--- config.mk ---
export PLATFORM = asap7
export DESIGN_NAME = sprite_draw_engine
export DESIGN_NICKNAME = d
export VERILOG_FILES = /design/src/rtl/sprite_pkg.sv /design/src/rtl/sprite_draw_engine_screen_addr_calc.sv /design/src/rtl/sprite_draw_engine.sv
export SDC_FILE = /design/constraint.sdc
export NUM_CORES = 1
export LEC_CHECK = 0
export BUFFER_PORTS_ARGS = -buffer_cell BUFx2_ASAP7_75t_R
export CAP_MARGIN = 0
export CORE_ASPECT_RATIO = 1.75
export CORE_MARGIN = 1
export CORE_UTILIZATION = 52
export CORNER = BC
export CTS_CLUSTER_SIZE = 12
export DETAILED_ROUTE_END_ITERATION = 12
export GPL_TIMING_DRIVEN = 0
export PLACE_DENSITY = 0.87
export REMOVE_ABC_BUFFERS = 1
export SKIP_CTS_REPAIR_TIMING = 1
export SYNTH_ARGS = -nofsm -noshare
export SYNTH_HDL_FRONTEND = slang
export SYNTH_SLANG_ARGS = --single-unit
export TNS_END_PERCENT = 20
--- constraint.sdc ---
# times in ps, capacitances in fF
create_clock -name clock -period 1430 [get_ports clock]
set_input_delay 286 -clock clock [delete_from_list [all_inputs] [get_ports clock]]
set_output_delay 286 -clock clock [all_outputs]
set_load 3 [all_outputs]
--- src/rtl/sprite_pkg.sv ---
// Shared constants for the sprite draw engine: FSM state codes, screen size and job types.
// Pure definitions, no logic, so it carries no latency or backpressure behaviour.
package sprite_pkg;

    localparam logic [2:0] IDLE   = 3'd0;
    localparam logic [2:0] DRAW   = 3'd1;
    localparam logic [2:0] FLUSH1 = 3'd2;
    localparam logic [2:0] FLUSH2 = 3'd3;
    localparam logic [2:0] DONE   = 3'd4;

    localparam int SCREEN_W = 320;
    localparam int SCREEN_H = 240;

    localparam logic JOB_BG   = 1'b0;
    localparam logic JOB_CHAR = 1'b1;

endpackage

--- src/rtl/sprite_draw_engine_screen_addr_calc.sv ---
// Linear framebuffer address y*320 + x from shifts and adds. It has no multiplier.
// Purely combinational, so it adds no latency and never applies backpressure.
module screen_addr_calc
    import sprite_pkg::*;
(
    input  logic [9:0]  px_i,
    input  logic [8:0]  py_i,
    output logic [16:0] addr_o
);

    // 320 = 256 + 64
    assign addr_o = 17'({py_i, 8'b0}) + 17'({py_i, 6'b0}) + 17'(px_i);

endmodule

--- src/rtl/sprite_draw_engine.sv ---
// Streams a sprite or the background under it to the VGA plot port, one pixel per clock.
// Two-stage pipeline with done at N+3. No stalls. SPRITE_TRANSPARENCY_EN keys out KEY_COLOUR in character jobs.
module sprite_draw_engine
    import sprite_pkg::*;
#(
    parameter int SPRITE_W = 8,
    parameter int SPRITE_H = 8,
    parameter int COLOUR_W = 9,
    parameter logic [COLOUR_W-1:0] KEY_COLOUR = 9'h1C7,
    parameter int SCREEN_W = 320,
    parameter int SCREEN_H = 240
)(
    input  logic                                  clock,
    input  logic                                  resetn,
    input  logic                                  drawBG,
    input  logic                                  drawChar,
    input  logic [8:0]                            xCoordinate,
    input  logic [7:0]                            yCoordinate,
    output logic [$clog2(SPRITE_W*SPRITE_H)-1:0]  charAddr,
    input  logic [COLOUR_W-1:0]                   charData,
    output logic [16:0]                           bgAddr,
    input  logic [COLOUR_W-1:0]                   bgData,
    output logic [8:0]                            vgaX,
    output logic [7:0]                            vgaY,
    output logic [COLOUR_W-1:0]                   colour,
    output logic                                  plot,
    output logic                                  doneBG,
    output logic                                  doneChar
);

    localparam int AW  = $clog2(SPRITE_W*SPRITE_H);
    localparam int CXW = (SPRITE_W > 1) ? $clog2(SPRITE_W) : 1;
    localparam int CYW = (SPRITE_H > 1) ? $clog2(SPRITE_H) : 1;
    localparam logic [9:0] X_LIM = 10'(SCREEN_W);
    localparam logic [8:0] Y_LIM = 9'(SCREEN_H);
`ifdef SPRITE_TRANSPARENCY_EN
    localparam logic KEY_EN = 1'b1;
`else
    localparam logic KEY_EN = 1'b0;
`endif

    logic [2:0]          state_q, state_d;
    logic                job_q, job_d;
    logic [8:0]          x0_q, x0_d;
    logic [7:0]          y0_q, y0_d;
    logic [CXW-1:0]      cx_q, cx_d;
    logic [CYW-1:0]      cy_q, cy_d;

    logic                s1_vld_q;
    logic                s1_job_q;
    logic [9:0]          s1_px_q;
    logic [8:0]          s1_py_q;

    logic [8:0]          vgaX_q, vgaX_d;
    logic [7:0]          vgaY_q, vgaY_d;
    logic [COLOUR_W-1:0] colour_q, colour_d;
    logic                plot_q, plot_d;

    logic                drawing;
    logic [9:0]          px;
    logic [8:0]          py;
    logic [16:0]         bg_addr_calc;
    logic                key_hit;

    assign drawing = (state_q == DRAW);
    assign px      = {1'b0, x0_q} + 10'(cx_q);
    assign py      = {1'b0, y0_q} + 9'(cy_q);

    screen_addr_calc u_addr (
        .px_i   (px),
        .py_i   (py),
        .addr_o (bg_addr_calc)
    );

    assign charAddr = drawing ? (AW'(cy_q) * AW'(SPRITE_W) + AW'(cx_q)) : '0;
    assign bgAddr   = drawing ? bg_addr_calc : 17'd0;

    always_comb begin
        state_d = state_q;
        job_d   = job_q;
        x0_d    = x0_q;
        y0_d    = y0_q;
        cx_d    = cx_q;
        cy_d    = cy_q;
        case (state_q)
            IDLE: begin
                if (drawBG || drawChar) begin
                    job_d   = drawBG ? JOB_BG : JOB_CHAR;
                    x0_d    = xCoordinate;
                    y0_d    = yCoordinate;
                    cx_d    = '0;
                    cy_d    = '0;
                    state_d = DRAW;
                end
            end
            DRAW: begin
                if (cx_q == CXW'(SPRITE_W - 1)) begin
                    cx_d = '0;
                    if (cy_q == CYW'(SPRITE_H - 1)) begin
                        cy_d    = '0;
                        state_d = FLUSH1;
                    end else begin
                        cy_d = cy_q + CYW'(1);
                    end
                end else begin
                    cx_d = cx_q + CXW'(1);
                end
            end
            FLUSH1:  state_d = FLUSH2;
            FLUSH2:  state_d = DONE;
            DONE:    state_d = IDLE;
            default: state_d = IDLE;
        endcase
    end

    // ROM data arrives alongside stage 1, so the key test is made on the live read port.
    assign key_hit = KEY_EN && (s1_job_q == JOB_CHAR) && (charData == KEY_COLOUR);

    always_comb begin
        vgaX_d   = vgaX_q;
        vgaY_d   = vgaY_q;
        colour_d = colour_q;
        plot_d   = 1'b0;
        if (s1_vld_q) begin
            vgaX_d   = s1_px_q[8:0];
            vgaY_d   = s1_py_q[7:0];
            colour_d = (s1_job_q == JOB_CHAR) ? charData : bgData;
            plot_d   = (s1_px_q < X_LIM) && (s1_py_q < Y_LIM) && !key_hit;
        end
    end

    always_ff @(posedge clock) begin
        if (!resetn) begin
            state_q  <= IDLE;
            job_q    <= JOB_BG;
            x0_q     <= '0;
            y0_q     <= '0;
            cx_q     <= '0;
            cy_q     <= '0;
            s1_vld_q <= 1'b0;
            s1_job_q <= JOB_BG;
            s1_px_q  <= '0;
            s1_py_q  <= '0;
            vgaX_q   <= '0;
            vgaY_q   <= '0;
            colour_q <= '0;
            plot_q   <= 1'b0;
        end else begin
            state_q  <= state_d;
            job_q    <= job_d;
            x0_q     <= x0_d;
            y0_q     <= y0_d;
            cx_q     <= cx_d;
            cy_q     <= cy_d;
            s1_vld_q <= drawing;
            s1_job_q <= job_q;
            s1_px_q  <= px;
            s1_py_q  <= py;
            vgaX_q   <= vgaX_d;
            vgaY_q   <= vgaY_d;
            colour_q <= colour_d;
            plot_q   <= plot_d;
        end
    end

    assign vgaX     = vgaX_q;
    assign vgaY     = vgaY_q;
    assign colour   = colour_q;
    assign plot     = plot_q;
    assign doneBG   = (state_q == DONE) && (job_q == JOB_BG);
    assign doneChar = (state_q == DONE) && (job_q == JOB_CHAR);

endmodule

==> results.txt <==
Distinct cells, synth - 36
PwrDens - 2770 nW/um^2
Setup Skew - 3.29 ps
Ports - 91
Top_reg_cell synth - DFFHQNx1
Yosys reg bits - 75
Sink Count - 75
IO buf count - 90
Non-filler cells, final - 698
Largest net degree at the start of global routing - 74
P_leak - 48.0 nW
Startpoint types - register
Crit. End Element - primary output
H-Tree Depth - 3
Cell internal pwr - 0.000143 W
Most frequent cells in the layout - BUFx2, DFFHQNx1, INVx1
Finish-stage setup viols - 0
Period utilization - 61.5%
DRT iter0 DRCs - 151
Total CTS buffers - 9
Sequential share of power - 45.1%
Layout cell share with drive strength beyond 1 - 47.1%
Max Fclk - 1140 MHz
Chip height - 16.8 um
Worst rel slew slack - 32.5%
Crit path time final - 880 ps
Reg area - 21.9 sq um
Syn Inst Count - 522
R2r setup slk - 1119 ps
Slew at the pin closest to its max-slew limit - 216 ps
# nets final - 632
Starting Density - 52.9%
Worst-path maximum fanout - 16
R2R Path End - s1_py_q[5]
Worst EP arrival - 594 ps
Syn. warnings - 1
Status - finished, final reports clean
Drt total wl - 1140 um
First drt pass iteration count - 4
Post-Syn Area - 65.0 sq um
Drt wl/cell - 1.64 um
R2R depth - 7
Post-DP HPWL - 872 um
Area taken by multi-input logic gates - 36.9 sq um
Min setup slack post-route - 550 ps
Clock root buffer master - BUFx4
Register area share after synthesis - 33.6%
Die Span X - 10.5 um
Dpl ws - 609 ps
RSZ-0062 raised after global routing - no
CTS tree - done
Final hold viol count - 0
Vias in the first global route - 4311
Drt drc - 0
Post-Place Cells - 682
Final core utilization - 59.8%
Clk slew on worst S/H paths - 20 ps
Diode count - 0
Req. time, crit path - 1144 ps
Overall Global Routing Usage - 8.08%
Clock tree buffer depth - 2
Reg-to-reg startpoint - cy_q[0]
Worst-Skew Late Latency - 48 ps
Final Power - 0.000203 W
Most common cell after layout, fill and taps aside - BUFx2
Avg Inst Size Synth - 0.125 sq um
Worst hold path type - reg -> reg
Worst setup path end - bgAddr[14]
Core area - 123 sq um
Synth async-reset ratio - 0%
Setup crit start - cy_q[0]
Total global routing overflow - 0
Peak supply drop - 0.657 mV
Vias - 4421
Gp weighted congestion - 0.511
Comb pwr share - 24.9%
Post-route antenna net violation count - 0
Row cnt - 54
Sum of negative setup slack - 0 ps
Clk network pwr share - 30.0%
Max-cap violations - 0
Synth-to-layout area growth - 13.0%
Sw Ratio - 29.5%
Layout filler cell count - 680
Vias per inst - 6.33
WS Path Type - reg -> out
First-pass GRT wire length - 1870 um
Slew Viols, Final - 0
Die Footprint - 175 sq um
Switching power total - 0.0000601 W
[synthesized netlist by cell type (all sizes together) (7+ instances only)]
cell type,count,area [sq um]
OA21,10,1.02
FA,8,1.63
AO21,23,2.01
AND3,16,1.41
OA211,49,5.72
DFFHQN,75,21.9
BUF,38,3.21
OAI21,8,0.933
OR3,20,1.75
AND2,61,5.34
OR2,7,0.612
NAND2,56,4.90
XNOR2,24,3.86
INV,68,2.99
NOR2,14,1.22
[critical path: stages, from the launching register on]
cell,delay [ps]
DFFHQNx1,58
NOR2x1,17
FAx1,18
INVx1,12
FAx1,140
INVx2,27
AND3x2,33
FAx1,75
INVx1,30
NAND2x1,12
OR3x1,25
OA31x2,23
AO32x1,26
AO21x1,16
AO21x1,15
BUFx2,16
[kinds of logic (layout without fill, tap and decap cells)]
family	after synthesis	count (layout)	share of synthesized area, %
xor+xnor	29	29	7.18
simple gates	187	187	25.7
buf+inv	106	174	9.53
fa+ha+maj	13	13	3.52
flops	75	75	33.6
compound gates	112	112	20.4
[per-layer routing]
metal  GRT usage, %  up-vias  wire [um]
M1                -     1823          -
M2             14.5     2326        377
M6                0        0          0
M7                0        -          0
M4             2.64       54         89
M3             18.7      218        628
M5             3.21        0         48
[through the flow]
stage	hold WS [ps]	instance area, sq um
floorplan	42.5	61.8
finish	43.3	73.5
CTS	43.4	73.5
global placement	43.1	71.5
detailed placement	43.3	71.5
global route	44.4	73.5
[how the worst min path moves through the flow]
stage | startpoint | end | slack, ps | cells past startpoint
after floorplan | s1_py_q[8] | plot | 42 | 2
after global placement | s1_py_q[8] | plot | 43 | 2
after detailed placement | s1_py_q[8] | plot | 43 | 2
after CTS | s1_py_q[8] | plot | 43 | 2
after global routing | s1_py_q[8] | plot | 44 | 2
final | s1_py_q[8] | plot | 43 | 2
[sequential cells by signal (all words and copies together), names as in the netlist]
signal    flops
s1_px_q      10
colour        9
s1_py_q       9
vgaX          9
x0_q          9
vgaY          8
y0_q          8
cx_q          3
cy_q          3
state_q       3
job_q         1
plot          1
s1_job_q      1
s1_vld_q      1
[cell type report]
class | instances | area share (%)
multi-input cells | 341 | 50.3
flip-flops and latches | 75 | 29.8
repair buffers | 90 | 8.93
well taps | 108 | 4.29
inverters | 68 | 4.07
clock buffers | 12 | 2.20
clock inverters | 4 | 0.476
[power groups by stage]
stage	combinational (W)	clock [W]	sequential, W
3_3_place_gp	0.0000498	0	0.0000945
6_report	0.0000506	0.0000610	0.0000918
2_1_floorplan	0.0000399	0	0.0000939
5_1_grt	0.0000528	0.0000633	0.0000922
4_1_cts	0.0000507	0.0000612	0.0000918
3_5_place_dp	0.0000505	0	0.0000946
Power figures use the tool's default switching activity.
